File: config.mk
export PLATFORM = ihp-sg13g2
export DESIGN_NAME = fw_ip_cfg_chain
export DESIGN_NICKNAME = d
export VERILOG_FILES = /design/src/rtl/fw_ip_cfg_pkg.sv /design/src/rtl/fw_ip_cfg_clkgen.sv /design/src/rtl/fw_ip_cfg_chain.sv
export SDC_FILE = /design/constraint.sdc
export NUM_CORES = 2
export LEC_CHECK = 0
export ABC_AREA = 1
export BUFFER_PORTS_ARGS = -buffer_cell sg13g2_buf_2
export CORE_MARGIN = 18
export CORE_UTILIZATION = 56
export DETAILED_ROUTE_END_ITERATION = 12
export PLACE_DENSITY = 0.75
export SLEW_MARGIN = 20
export SYNTH_ARGS = -nofsm -noshare
export SYNTH_HDL_FRONTEND = slang
export SYNTH_SLANG_ARGS = --single-unit
File: constraint.sdc
create_clock -name fw_clk -period 2.85 [get_ports fw_clk]
set_input_delay 0.1425 -clock fw_clk [delete_from_list [all_inputs] [get_ports fw_clk]]
set_output_delay 0.1425 -clock fw_clk [all_outputs]
set_load 0.1 [all_outputs]
File: src/rtl/fw_ip_cfg_pkg.sv
// Shared types and constants for the FW configuration shift-chain IP.
package fw_ip_cfg_pkg;

  typedef enum logic [1:0] {IDLE, SHIFT_LO, SHIFT_HI, LOAD} cfg_state_e;

  localparam int ST_BUSY    = 0;
  localparam int ST_DONE    = 1;
  localparam int ST_ERR     = 2;
  localparam int ST_MISM    = 3;
  localparam int ST_CNT_LSB = 16;

  localparam int CFG_WORD_W = 24;

  // One-hot decoded op after enable qualification and priority resolution.
  typedef struct packed {
    logic w_reset;
    logic clr;
    logic exec;
    logic w_cfg;
    logic r_cfg;
    logic r_data;
  } cfg_op_t;

  function automatic int nwords(input int bits);
    return (bits + CFG_WORD_W - 1) / CFG_WORD_W;
  endfunction

endpackage

File: src/rtl/fw_ip_cfg_clkgen.sv
// Half-period tick generator for the configuration clock; counts only while enabled.
module fw_ip_cfg_clkgen #(
  parameter int CLK_DIV = 4
) (
  input  logic fw_clk,
  input  logic fw_rst_n,
  input  logic en,
  output logic tick
);

  localparam int CW = (CLK_DIV > 1) ? $clog2(CLK_DIV) : 1;

  logic [CW-1:0] cnt_q;

  assign tick = en && (cnt_q == CW'(CLK_DIV - 1));

  always_ff @(posedge fw_clk or negedge fw_rst_n) begin
    if (!fw_rst_n)        cnt_q <= '0;
    else if (!en || tick) cnt_q <= '0;
    else                  cnt_q <= cnt_q + 1'b1;
  end

endmodule

File: src/rtl/fw_ip_cfg_chain.sv
// FW IP that loads the DUT configuration shift chain from a SW-filled word buffer.
// Optional readback/compare path is built when FW_IP_CFG_READBACK_EN is defined.
module fw_ip_cfg_chain
  import fw_ip_cfg_pkg::*;
#(
  parameter int CFG_BITS = 768,
  parameter int CLK_DIV  = 4,
  parameter int LOAD_CYC = 4,
  parameter int RST_CYC  = 16
) (
  input  logic        fw_clk,
  input  logic        fw_rst_n,
  input  logic        fw_dev_id_enable,
  input  logic        fw_op_code_w_reset,
  input  logic        fw_op_code_w_cfg_array_0,
  input  logic        fw_op_code_r_cfg_array_0,
  input  logic        fw_op_code_r_data_array_0,
  input  logic        fw_op_code_w_status_clear,
  input  logic        fw_op_code_w_execute,
  input  logic [23:0] sw_write24_0,
  output logic [31:0] fw_read_data32,
  output logic [31:0] fw_read_status32,
  output logic        fw_config_clk,
  output logic        fw_config_in,
  output logic        fw_config_load,
  output logic        fw_reset_not,
  input  logic        fw_config_out
);

  localparam int NWORDS = nwords(CFG_BITS);
  localparam int PW     = (NWORDS > 1) ? $clog2(NWORDS) : 1;
  localparam int BW     = $clog2(CFG_BITS + 1);
  localparam int LW     = (LOAD_CYC > 1) ? $clog2(LOAD_CYC) : 1;
  localparam int RW     = $clog2(RST_CYC + 1);

  cfg_state_e state_q, state_d;
  cfg_op_t    op;

  logic [NWORDS-1:0][CFG_WORD_W-1:0] buf_q;
  logic [NWORDS*CFG_WORD_W-1:0]      buf_flat;
  logic [CFG_BITS-1:0]               tx_q;
  logic [PW-1:0]                     wptr_q, rptr_q;
  logic [BW-1:0]                     bit_q;
  logic [LW-1:0]                     load_q;
  logic [RW-1:0]                     rst_q;
  logic [31:0]                       rd_q, st_q, st_d, cnt32;
  logic [15:0]                       cnt16;
  logic [CFG_WORD_W-1:0]             rb_word;
  logic cfg_in_q, done_q, err_q, mism_q;
  logic busy, rej, tick, last_bit, load_end, mism_hit;

  assign buf_flat = buf_q;
  assign busy     = (state_q != IDLE);
  assign last_bit = (bit_q == BW'(CFG_BITS));
  assign load_end = (load_q == LW'(LOAD_CYC - 1));

  // Enable qualification and single-winner priority across the op pulses.
  always_comb begin
    op = '0;
    if (fw_dev_id_enable) begin
      if      (fw_op_code_w_reset)        op.w_reset = 1'b1;
      else if (fw_op_code_w_status_clear) op.clr     = 1'b1;
      else if (fw_op_code_w_execute)      op.exec    = 1'b1;
      else if (fw_op_code_w_cfg_array_0)  op.w_cfg   = 1'b1;
      else if (fw_op_code_r_cfg_array_0)  op.r_cfg   = 1'b1;
      else if (fw_op_code_r_data_array_0) op.r_data  = 1'b1;
    end
  end

  assign rej = busy && (op.exec || op.w_cfg || op.r_data);

  fw_ip_cfg_clkgen #(.CLK_DIV(CLK_DIV)) u_clkgen (
    .fw_clk   (fw_clk),
    .fw_rst_n (fw_rst_n),
    .en       ((state_q == SHIFT_LO) || (state_q == SHIFT_HI)),
    .tick     (tick)
  );

  always_ff @(posedge fw_clk or negedge fw_rst_n) begin
    if (!fw_rst_n) state_q <= IDLE;
    else           state_q <= state_d;
  end

  always_comb begin
    state_d = state_q;
    case (state_q)
      IDLE:     if (op.exec) state_d = SHIFT_LO;
      SHIFT_LO: if (tick)    state_d = SHIFT_HI;
      SHIFT_HI: if (tick)    state_d = last_bit ? LOAD : SHIFT_LO;
      LOAD:     if (load_end) state_d = IDLE;
      default:  state_d = IDLE;
    endcase
    if (op.w_reset) state_d = IDLE;
  end

  // Shift datapath. tx_q rotates one place per launched bit, so after a full
  // shift it holds the launched image again for the next readback compare.
  always_ff @(posedge fw_clk or negedge fw_rst_n) begin
    if (!fw_rst_n) begin
      tx_q     <= '0;
      bit_q    <= '0;
      load_q   <= '0;
      rst_q    <= '0;
      cfg_in_q <= 1'b0;
      done_q   <= 1'b0;
      err_q    <= 1'b0;
      mism_q   <= 1'b0;
    end else if (op.w_reset) begin
      cfg_in_q <= 1'b0;
      done_q   <= 1'b0;
      rst_q    <= RW'(RST_CYC);
    end else begin
      if (rst_q != '0) rst_q <= rst_q - 1'b1;
      if (op.clr) begin
        done_q <= 1'b0;
        err_q  <= 1'b0;
        mism_q <= 1'b0;
      end
      if (rej) err_q <= 1'b1;
      case (state_q)
        IDLE: if (op.exec) begin
          bit_q    <= '0;
          cfg_in_q <= buf_flat[CFG_BITS-1];
          tx_q     <= {buf_flat[CFG_BITS-2:0], buf_flat[CFG_BITS-1]};
        end
        SHIFT_LO: if (tick) bit_q <= bit_q + 1'b1;
        SHIFT_HI: if (tick) begin
          load_q <= '0;
          if (last_bit) cfg_in_q <= 1'b0;
          else begin
            cfg_in_q <= tx_q[CFG_BITS-1];
            tx_q     <= {tx_q[CFG_BITS-2:0], tx_q[CFG_BITS-1]};
          end
        end
        LOAD: begin
          load_q <= load_q + 1'b1;
          if (load_end) begin
            done_q <= 1'b1;
            if (mism_hit) mism_q <= 1'b1;
          end
        end
        default: ;
      endcase
    end
  end

  // Word buffer, pointers and SW read data.
  always_ff @(posedge fw_clk or negedge fw_rst_n) begin
    if (!fw_rst_n) begin
      buf_q  <= '0;
      wptr_q <= '0;
      rptr_q <= '0;
      rd_q   <= '0;
    end else if (op.clr) begin
      wptr_q <= '0;
      rptr_q <= '0;
    end else begin
      if (op.w_cfg && !busy) begin
        buf_q[wptr_q] <= sw_write24_0;
        wptr_q <= (wptr_q == PW'(NWORDS - 1)) ? '0 : wptr_q + 1'b1;
      end
      if (op.r_cfg || (op.r_data && !busy)) begin
        rd_q   <= {8'h0, op.r_cfg ? buf_q[rptr_q] : rb_word};
        rptr_q <= (rptr_q == PW'(NWORDS - 1)) ? '0 : rptr_q + 1'b1;
      end
    end
  end

`ifdef FW_IP_CFG_READBACK_EN
  logic [CFG_BITS-1:0]          rb_q, prev_q;
  logic [NWORDS*CFG_WORD_W-1:0] rb_pad;
  logic                         prev_vld_q;

  // Chain output is sampled as config_clk rises; the first bit out is the MSB.
  always_ff @(posedge fw_clk or negedge fw_rst_n) begin
    if (!fw_rst_n) begin
      rb_q       <= '0;
      prev_q     <= '0;
      prev_vld_q <= 1'b0;
    end else if (op.w_reset) begin
      prev_vld_q <= 1'b0;
    end else begin
      if (state_q == IDLE && op.exec)   prev_q <= tx_q;
      if (state_q == SHIFT_LO && tick)  rb_q   <= {rb_q[CFG_BITS-2:0], fw_config_out};
      if (state_q == LOAD && load_end)  prev_vld_q <= 1'b1;
    end
  end

  always_comb begin
    rb_pad = '0;
    rb_pad[CFG_BITS-1:0] = rb_q;
  end

  assign rb_word  = rb_pad[rptr_q*CFG_WORD_W +: CFG_WORD_W];
  assign mism_hit = prev_vld_q && (rb_q != prev_q);
`else
  logic unused_cfg_out;
  assign unused_cfg_out = fw_config_out;
  assign rb_word  = '0;
  assign mism_hit = 1'b0;
`endif

  always_comb begin
    cnt32 = 32'(bit_q);
    cnt16 = (cnt32 > 32'h0000_FFFF) ? 16'hFFFF : cnt32[15:0];
    st_d  = '0;
    st_d[31:ST_CNT_LSB] = cnt16;
    st_d[ST_BUSY] = busy;
    st_d[ST_DONE] = done_q;
    st_d[ST_ERR]  = err_q;
    st_d[ST_MISM] = mism_q;
  end

  always_ff @(posedge fw_clk or negedge fw_rst_n) begin
    if (!fw_rst_n) st_q <= '0;
    else           st_q <= st_d;
  end

  assign fw_read_data32   = rd_q;
  assign fw_read_status32 = st_q;
  assign fw_config_clk    = (state_q == SHIFT_HI);
  assign fw_config_load   = (state_q != LOAD);
  assign fw_config_in     = cfg_in_q;
  assign fw_reset_not     = (rst_q == '0);

endmodule

File: ihp-sg13g2_excerpts/config.mk
# From ihp-sg13g2/config.mk (excerpt)
# A value set with ?= is a default, which the design's own settings replace.
export DONT_USE_CELLS += \
sg13g2_lgcp_1 \
sg13g2_sighold \
sg13g2_slgcp_1 \
sg13g2_dfrbp_2
export IO_PLACER_V ?= Metal2
export IO_PLACER_H ?= Metal3
export CORE_MARGIN ?= 17.5
export PLACE_DENSITY ?= 0.65
export MIN_ROUTING_LAYER    ?= Metal2
export MAX_ROUTING_LAYER    ?= Metal5
File: ihp-sg13g2_excerpts/tech.lef
# From ihp-sg13g2/lef/sg13g2_tech.lef (excerpt)
LAYER Metal2
  TYPE ROUTING ;
  DIRECTION VERTICAL ;
  PITCH 0.48 ;
  WIDTH 0.20 ;
END Metal2
LAYER Metal3
  TYPE ROUTING ;
  DIRECTION HORIZONTAL ;
  PITCH 0.42 ;
  WIDTH 0.20 ;
END Metal3
LAYER Metal4
  TYPE ROUTING ;
  DIRECTION VERTICAL ;
  PITCH 0.48 ;
  WIDTH 0.20 ;
END Metal4
LAYER Metal5
  TYPE ROUTING ;
  DIRECTION HORIZONTAL ;
  PITCH 0.42 ;
  WIDTH 0.20 ;
END Metal5
# From ihp-sg13g2/lef/sg13g2_stdcell.lef (excerpt)
SITE CoreSite
  CLASS CORE ;
  SIZE 0.48 BY 3.78 ;
END CoreSite
File: ihp-sg13g2_excerpts/setRC.tcl
# From ihp-sg13g2/setRC.tcl (excerpt)
# Resistance in kohm and capacitance in pF, per um of wire. Final timing uses extracted values instead.
set_layer_rc -layer Metal2 -resistance 2.53519E-03 -capacitance 1.69121E-04
set_layer_rc -layer Metal3 -resistance 1.54329E-03 -capacitance 1.82832E-04
set_layer_rc -layer Metal4 -resistance 6.31424E-04 -capacitance 1.66454E-04
set_layer_rc -layer Metal5 -resistance 6.84051E-04 -capacitance 8.57431E-05
set_wire_rc -signal -resistance 2.07259E-03 -capacitance 1.73072E-04
set_wire_rc -clock -resistance 2.48603E-03 -capacitance 1.44812E-04
File: ihp-sg13g2_excerpts/cells.lib
/* An excerpt, not the whole library; the values are those that the flow read. Cells: for some kinds
   of gate, the type with the most total area after synthesis. Some cells of the worst setup path
   after synthesis are included. Delay tables are given for some arcs of that path. Other cells,
   attributes and tables are omitted. */
/* ihp-sg13g2/lib/sg13g2_stdcell_typ_1p20V_25C.lib */
library (sg13g2_stdcell_typ_1p20V_25C) {
  delay_model : table_lookup;
  capacitive_load_unit (1,pf);
  leakage_power_unit : "1pW";
  time_unit : "1ns";
  voltage_unit : "1V";
  nom_temperature : 25;
  nom_voltage : 1.2;
  operating_conditions (sg13g2_stdcell_typ_1p20V_25C) {
    process : 1;
    temperature : 25;
    voltage : 1.2;
  }
  lu_table_template (TIMING_DELAY_7x7ds1) {
    variable_1 : input_net_transition;
    variable_2 : total_output_net_capacitance;
  }
  cell (sg13g2_a21oi_1) {
    area : 9.072;
    cell_leakage_power : 114.477;
    pin (Y) {
      direction : "output";
      function : "!((A1*A2)+B1)";
      max_capacitance : 0.3;
      timing () {
        related_pin : "A2";
        timing_sense : negative_unate;
        timing_type : combinational;
        cell_rise (TIMING_DELAY_7x7ds1) {
          index_1 ("0.0186, 0.0966, 0.174, 0.3294, 0.6408, 1.263, 2.5074");
          index_2 ("0.001, 0.0234, 0.039, 0.0648, 0.108, 0.18, 0.3");
          values ( \
            "0.0549455, 0.186451, 0.276798, 0.42621, 0.675843, 1.09195, 1.7847", \
            "0.0831245, 0.219637, 0.310125, 0.459486, 0.709508, 1.12567, 1.81979", \
            "0.100136, 0.247476, 0.338835, 0.488364, 0.738427, 1.15533, 1.84734", \
            "0.12236, 0.296557, 0.393826, 0.546295, 0.796906, 1.21322, 1.90683", \
            "0.149599, 0.375366, 0.487611, 0.654506, 0.914106, 1.33362, 2.02739", \
            "0.180584, 0.486707, 0.627909, 0.826543, 1.11728, 1.56075, 2.26428", \
            "0.221985, 0.635455, 0.826465, 1.08257, 1.43728, 1.94731, 2.70578" \
          );
        }
      }
    }
    pin (A1) {
      direction : "input";
      capacitance : 0.00301392;
      rise_capacitance : 0.00298592;
      fall_capacitance : 0.00304192;
    }
    pin (A2) {
      direction : "input";
      capacitance : 0.00304949;
      rise_capacitance : 0.00309582;
      fall_capacitance : 0.00300316;
    }
    pin (B1) {
      direction : "input";
      capacitance : 0.00287829;
      rise_capacitance : 0.0029488;
      fall_capacitance : 0.00280779;
    }
  }
  cell (sg13g2_dfrbpq_1) {
    area : 48.9888;
    cell_leakage_power : 510.516;
    pin (Q) {
      direction : "output";
      function : "IQ";
      max_capacitance : 0.3;
      timing () {
        related_pin : "CLK";
        timing_sense : non_unate;
        timing_type : rising_edge;
        cell_rise (TIMING_DELAY_7x7ds1) {
          index_1 ("0.0186, 0.0966, 0.174, 0.3294, 0.6408, 1.263, 2.5074");
          index_2 ("0.001, 0.0234, 0.039, 0.0648, 0.108, 0.18, 0.3");
          values ( \
            "0.156312, 0.221556, 0.264872, 0.336742, 0.456284, 0.655461, 0.98727", \
            "0.193883, 0.259702, 0.303134, 0.374646, 0.494267, 0.693571, 1.02603", \
            "0.219552, 0.28525, 0.328671, 0.400172, 0.519756, 0.718981, 1.05283", \
            "0.258003, 0.323679, 0.367198, 0.438686, 0.558207, 0.75734, 1.0894", \
            "0.313349, 0.378983, 0.422406, 0.494019, 0.613563, 0.812697, 1.14462", \
            "0.389671, 0.455303, 0.498808, 0.570266, 0.689911, 0.889149, 1.22102", \
            "0.492522, 0.55849, 0.601935, 0.673454, 0.793027, 0.992345, 1.32417" \
          );
        }
      }
    }
    pin (CLK) {
      direction : "input";
      capacitance : 0.00276968;
      rise_capacitance : 0.00296935;
      fall_capacitance : 0.00253673;
    }
    pin (D) {
      direction : "input";
      capacitance : 0.00141962;
      rise_capacitance : 0.00140953;
      fall_capacitance : 0.00142972;
    }
    pin (RESET_B) {
      direction : "input";
      capacitance : 0.00508666;
      rise_capacitance : 0.00509659;
      fall_capacitance : 0.00507838;
    }
    ff (IQ,IQN) {
      clear : "RESET_B'";
      clocked_on : "CLK";
      next_state : "D";
    }
  }
  cell (sg13g2_nand2_1) {
    area : 7.2576;
    cell_leakage_power : 81.2456;
    pin (Y) {
      direction : "output";
      function : "!(A*B)";
      max_capacitance : 0.3;
    }
    pin (A) {
      direction : "input";
      capacitance : 0.00288593;
      rise_capacitance : 0.00292764;
      fall_capacitance : 0.00284422;
    }
    pin (B) {
      direction : "input";
      capacitance : 0.00297812;
      rise_capacitance : 0.00309603;
      fall_capacitance : 0.0028602;
    }
  }
  cell (sg13g2_nor2_1) {
    area : 7.2576;
    cell_leakage_power : 82.9235;
    pin (Y) {
      direction : "output";
      function : "!(A+B)";
      max_capacitance : 0.3;
    }
    pin (A) {
      direction : "input";
      capacitance : 0.00304068;
      rise_capacitance : 0.00301218;
      fall_capacitance : 0.00306918;
    }
    pin (B) {
      direction : "input";
      capacitance : 0.00291906;
      rise_capacitance : 0.00299277;
      fall_capacitance : 0.00284534;
    }
  }
  cell (sg13g2_o21ai_1) {
    area : 9.072;
    cell_leakage_power : 126.64;
    pin (Y) {
      direction : "output";
      function : "!((A1+A2)*B1)";
      max_capacitance : 0.3;
    }
    pin (A1) {
      direction : "input";
      capacitance : 0.00337155;
      rise_capacitance : 0.00346418;
      fall_capacitance : 0.00327892;
    }
    pin (A2) {
      direction : "input";
      capacitance : 0.0033406;
      rise_capacitance : 0.00352754;
      fall_capacitance : 0.00315366;
    }
    pin (B1) {
      direction : "input";
      capacitance : 0.00320963;
      rise_capacitance : 0.00329962;
      fall_capacitance : 0.00311964;
    }
  }
}
# Use of the excerpt's cells after synthesis
# synth_cell_usage
cell,n,total_area_um2
dfrbpq_1,1607,78725.0
a21oi_1,1407,12764.3
o21ai_1,1154,10469.1
nor2_1,1400,10160.6
nand2_1,1246,9043.0
types not in the excerpt (26),2258,23997.1
all cells,9072,145159.1

# Slew, load and delay along the worst setup path after synthesis
# Ideal clock, no wire load.
# synth_launch
path_type,flip-flop to flip-flop
launch_clock_arrival_ns,0.0000
# synth_path_arcs
cell,arc,edges,in_slew_ns,load_pF,cell_delay_ns,t_out_ns
dfrbpq_1,CLK to Q,rise to rise,0.0000,0.0039,0.1557,0.1557
buf_4,A to X,rise to rise,0.0281,0.0212,0.0925,0.2482
inv_1,A to Y,rise to fall,0.0387,0.0085,0.0447,0.2929
nor2_2,B to Y,fall to rise,0.0358,0.0068,0.0540,0.3468
buf_4,A to X,rise to rise,0.0488,0.0172,0.1003,0.4471
buf_2,A to X,rise to rise,0.0356,0.0186,0.0914,0.5385
buf_2,A to X,rise to rise,0.0498,0.0160,0.0942,0.6327
buf_1,A to X,rise to rise,0.0453,0.1279,0.4178,1.0505
a21oi_1,A2 to Y,rise to fall,0.5253,0.0030,0.1558,1.2064
a21oi_1,A2 to Y,fall to rise,0.0990,0.0014,0.0862,1.2925
# synth_path_end
arrival_time_ns,1.2925
t_required_ns,2.7258
path_slack_ns,1.4333

==> impl_metrics.py <==
metrics = {
    "run_status": {
        "violations": "fanout limit",
        "status": "finished with violations",
    },
    "finish": {
        "fin_util": 0.609,
        "multiInputGateArea_um2": 51700,
        "num-fill-cells": 12900,
        "nNetsFinal": 10100,
        "register_area_um2": 78700,
        "layout_commonest_cell": "dfrbpq_1",
        "final_cells": 10100,
        "syn2layout_area_growth_pct": 8.15,
        "drive_gt1_frac": 0.0519,
        "design_area_um2": 157000,
        "layout_common_cells": "dfrbpq_1 (1607), a21oi_1 (1407), nor2_1 (1400)",
    },
    "die": {
        "die_height_um": 545,
        "core_um2": 258000,
        "rows": 134,
        "die_w_um": 545,
        "io_pins": 102,
        "initial_core_util": 0.563,
        "num_tap_cells": 0,
        "die_area_um2": 297000,
    },
    "timing": {
        "setup_viol": 0,
        "fin_crit_ps": 2390,
        "hold_viol": 0,
        "fin_crit_sh": 0.839,
        "tns_ps": 0,
        "relSlewSlack": 0.708,
        "worst_slew_pin_slew_ps": 731,
        "finalMaxSlewViolations": 0,
        "rsz0062_at_grt": "false",
        "finalWorstSetupSlack_ps": 460,
        "fmax_mhz": 418,
        "drv_fanout": 1,
        "fin_worst_skew_ps": 24.3,
    },
    "routing": {
        "via_count": 69500,
        "postRouteAntennaNets": 0,
        "drt_iter0_markers": 5638,
        "wl_per_cell_um": 33.9,
        "wirelength_um": 342000,
        "route.detailed.drc": 0,
        "wl_metal2_um": 159000,
        "metal3RoutedLength_um": 153000,
        "first_pass_iters": 5,
        "vias_per_cell": 6.89,
        "wl_metal4_um": 28600,
    },
    "place": {
        "hpwl_um": 260000,
        "io_buffers": 73,
        "pre_cts_ws_ps": 516,
        "place.gp.congestion": 0.516,
        "dp.cells": 9803,
        "post_dp_cell_area_um2": 145000,
    },
    "logic_synthesis": {
        "syn_area_um2": 145000,
        "yosys.area.top_type": "dfrbpq_1",
        "synth.avg_cell_area_um2": 16.0,
        "yosys_warnings": 1,
        "yosysUniqueCellTypes": 31,
        "synth_top_area_frac": 0.542,
        "synth_cells": 9072,
        "synth_comb_area_leader": "simple AND/OR/NAND/NOR gates",
        "synth_xor_area_frac": 0.000300,
        "synth_simple_gate_area_frac": 0.193,
        "synth_seq_cells": 1607,
        "synth_seq_area_share": 0.542,
        "ys.flop_type": "dfrbpq_1",
        "synth_compound_area_frac": 0.163,
        "synthMuxAreaShare": 0,
        "synth.area.top_cells": "dfrbpq_1 (54%), a21oi_1 (8.8%), o21ai_1 (7.2%), nor2_1 (7.0%), nand2_1 (6.2%)",
    },
    "critical_path": {
        "crit_path_start_kind": "flop",
        "critPathMaxFanout": 8,
        "required_ps": 3170,
        "crit_type": "flop to flop",
        "crit_path_end_kind": "flop",
        "cp.arrival_ps": 2710,
    },
    "pwr": {
        "p_per_area_nw_per_um2": 490,
        "cellLeakagePower_nw": 7280,
        "ir_worst_vdd_mv": 11.7,
    },
    "clock_network": {
        "htree_levels": 5,
        "clock-sinks": 1607,
        "clkTransAtPathRegs_ps": 20,
        "cts_max_path_buffers": 4,
        "root_buffer": "buf_16",
        "insertion_delay_ps": 450,
        "cts_tree": "done",
        "cts_made_buffers": 250,
    },
    "worst_hold_path": {
        "hold_class": "input pin to flop",
    },
    "global_routing": {
        "antenna_found_initial": 1,
        "grt_max_degree": 17,
        "grt_pass1_wl_um": 503000,
        "grt_overflow": 0,
        "grt_pass1_vias": 66300,
        "track_usage": 0.144,
    },
    "job": {
        "max_cap_violations": 0,
    },
}
critical path: stages (launching register included):
cell and delay [ps]:
dfrbpq_1 230, inv_1 250, buf_1 260, buf_1 290, buf_1 310, nand3_1 130
nand3_1 80, nand3_1 210, nand3_1 100, nand3_1 310, nand2_1 70
cell type report:
type / count / share of cell area
diodes: 1 / 0.0000347
clock buffers: 259 / 0.0748
clock inverters: 1 / 0.0000347
inverters: 433 / 0.0152
multi-input cells: 6208 / 0.330
flip-flops and latches: 1607 / 0.501
tie cells: 27 / 0.00125
repair buffers: 1547 / 0.0776
kinds of logic (layout without fill, tap and decap cells):
kind of cell    count (synthesis)  count (layout)
other cells                     1              28
flops                        1607            1607
compound gates               2590            2590
simple gates                 3615            3615
xor+xnor                        3               3
buf+inv                      1256            2240
routing by layer:
metal | vias up | GRT usage | share of wire
Metal3 | 3288 | 0.234 | 0.45
Metal5 | - | 0.000364 | 0.0027
Metal1 | 33100 | - | -
Metal4 | 83 | 0.0137 | 0.084
Metal2 | 33000 | 0.339 | 0.47
report_power, final:
part           total (mW)  switching, mW  internal, mW
registers            41.7           2.38          39.3
logic                15.1           9.55          5.58
clock network        20.1           6.90          13.2
metrics by stage:
step | hold WS [ps] | total power [mW]
3_3_place_gp | 198 | 55.8
6_report | 95.3 | 76.9
5_1_grt | 2.36 | 79.6
2_1_floorplan | 193 | 53.5
3_5_place_dp | 202 | 56.4
4_1_cts | 4.63 | 76.5
path summary, 6_finish.rpt:
kind / cells after the start / slack, ps / endpoint / from
worst max-delay path: 10 / 460 / fw_read_data32[8]$_DFFE_PN0P_ / rptr_q[1]$_DFFE_PN0P_
worst min-delay path: 3 / 100 / buf_flat[557]$_DFFE_PN0P_ / sw_write24_0[5]
worst max register to register: 10 / 460 / fw_read_data32[8]$_DFFE_PN0P_ / rptr_q[1]$_DFFE_PN0P_
worst min register to register: 0 / 210 / fw_read_status32[1]$_DFF_PN0_ / done_q$_DFF_PN0_
max in group asynchronous: 6 / 1620 / fw_read_data32[12]$_DFFE_PN0P_ / fw_rst_n
min in group asynchronous: 2 / 160 / tx_q[90]$_DFFE_PN0P_ / fw_rst_n
sequential cells by signal, summed over array words and instances (netlist names):
signal and cells:
bit_q 10, load_q 2, fw_read_data32 24, rst_q 5, tx_q 768, fw_config_in 1
fw_read_status32 13, rptr_q 5, buf_flat 768, wptr_q 5, u_clkgen.cnt_q 2, done_q 1
state_q 2, err_q 1
cell usage after synthesis, types with 2 or more instances:
cell and number:
a21oi_1 1407, a21oi_2 22, a22oi_1 5, buf_1 333
buf_16 47, buf_2 121, buf_4 104, buf_8 218
dfrbpq_1 1607, inv_1 427, inv_2 3, inv_4 2
nand2_1 1246, nand2_2 6, nand2b_1 407, nand3_1 466
nand4_1 4, nor2_1 1400, nor2_2 18, nor2b_1 23
nor3_1 41, nor3_2 2, o21ai_1 1154, xnor2_1 2
what timing repair did:
item / CTS / global route
hold buffers: 19 / 0
setup buffers: 0 / 0
endpoints found under the setup margin: 0 / 0
hold endpoints to repair: 47 / 0
gates resized for setup: 0 / 0
(Power assumes the default switching activity.)
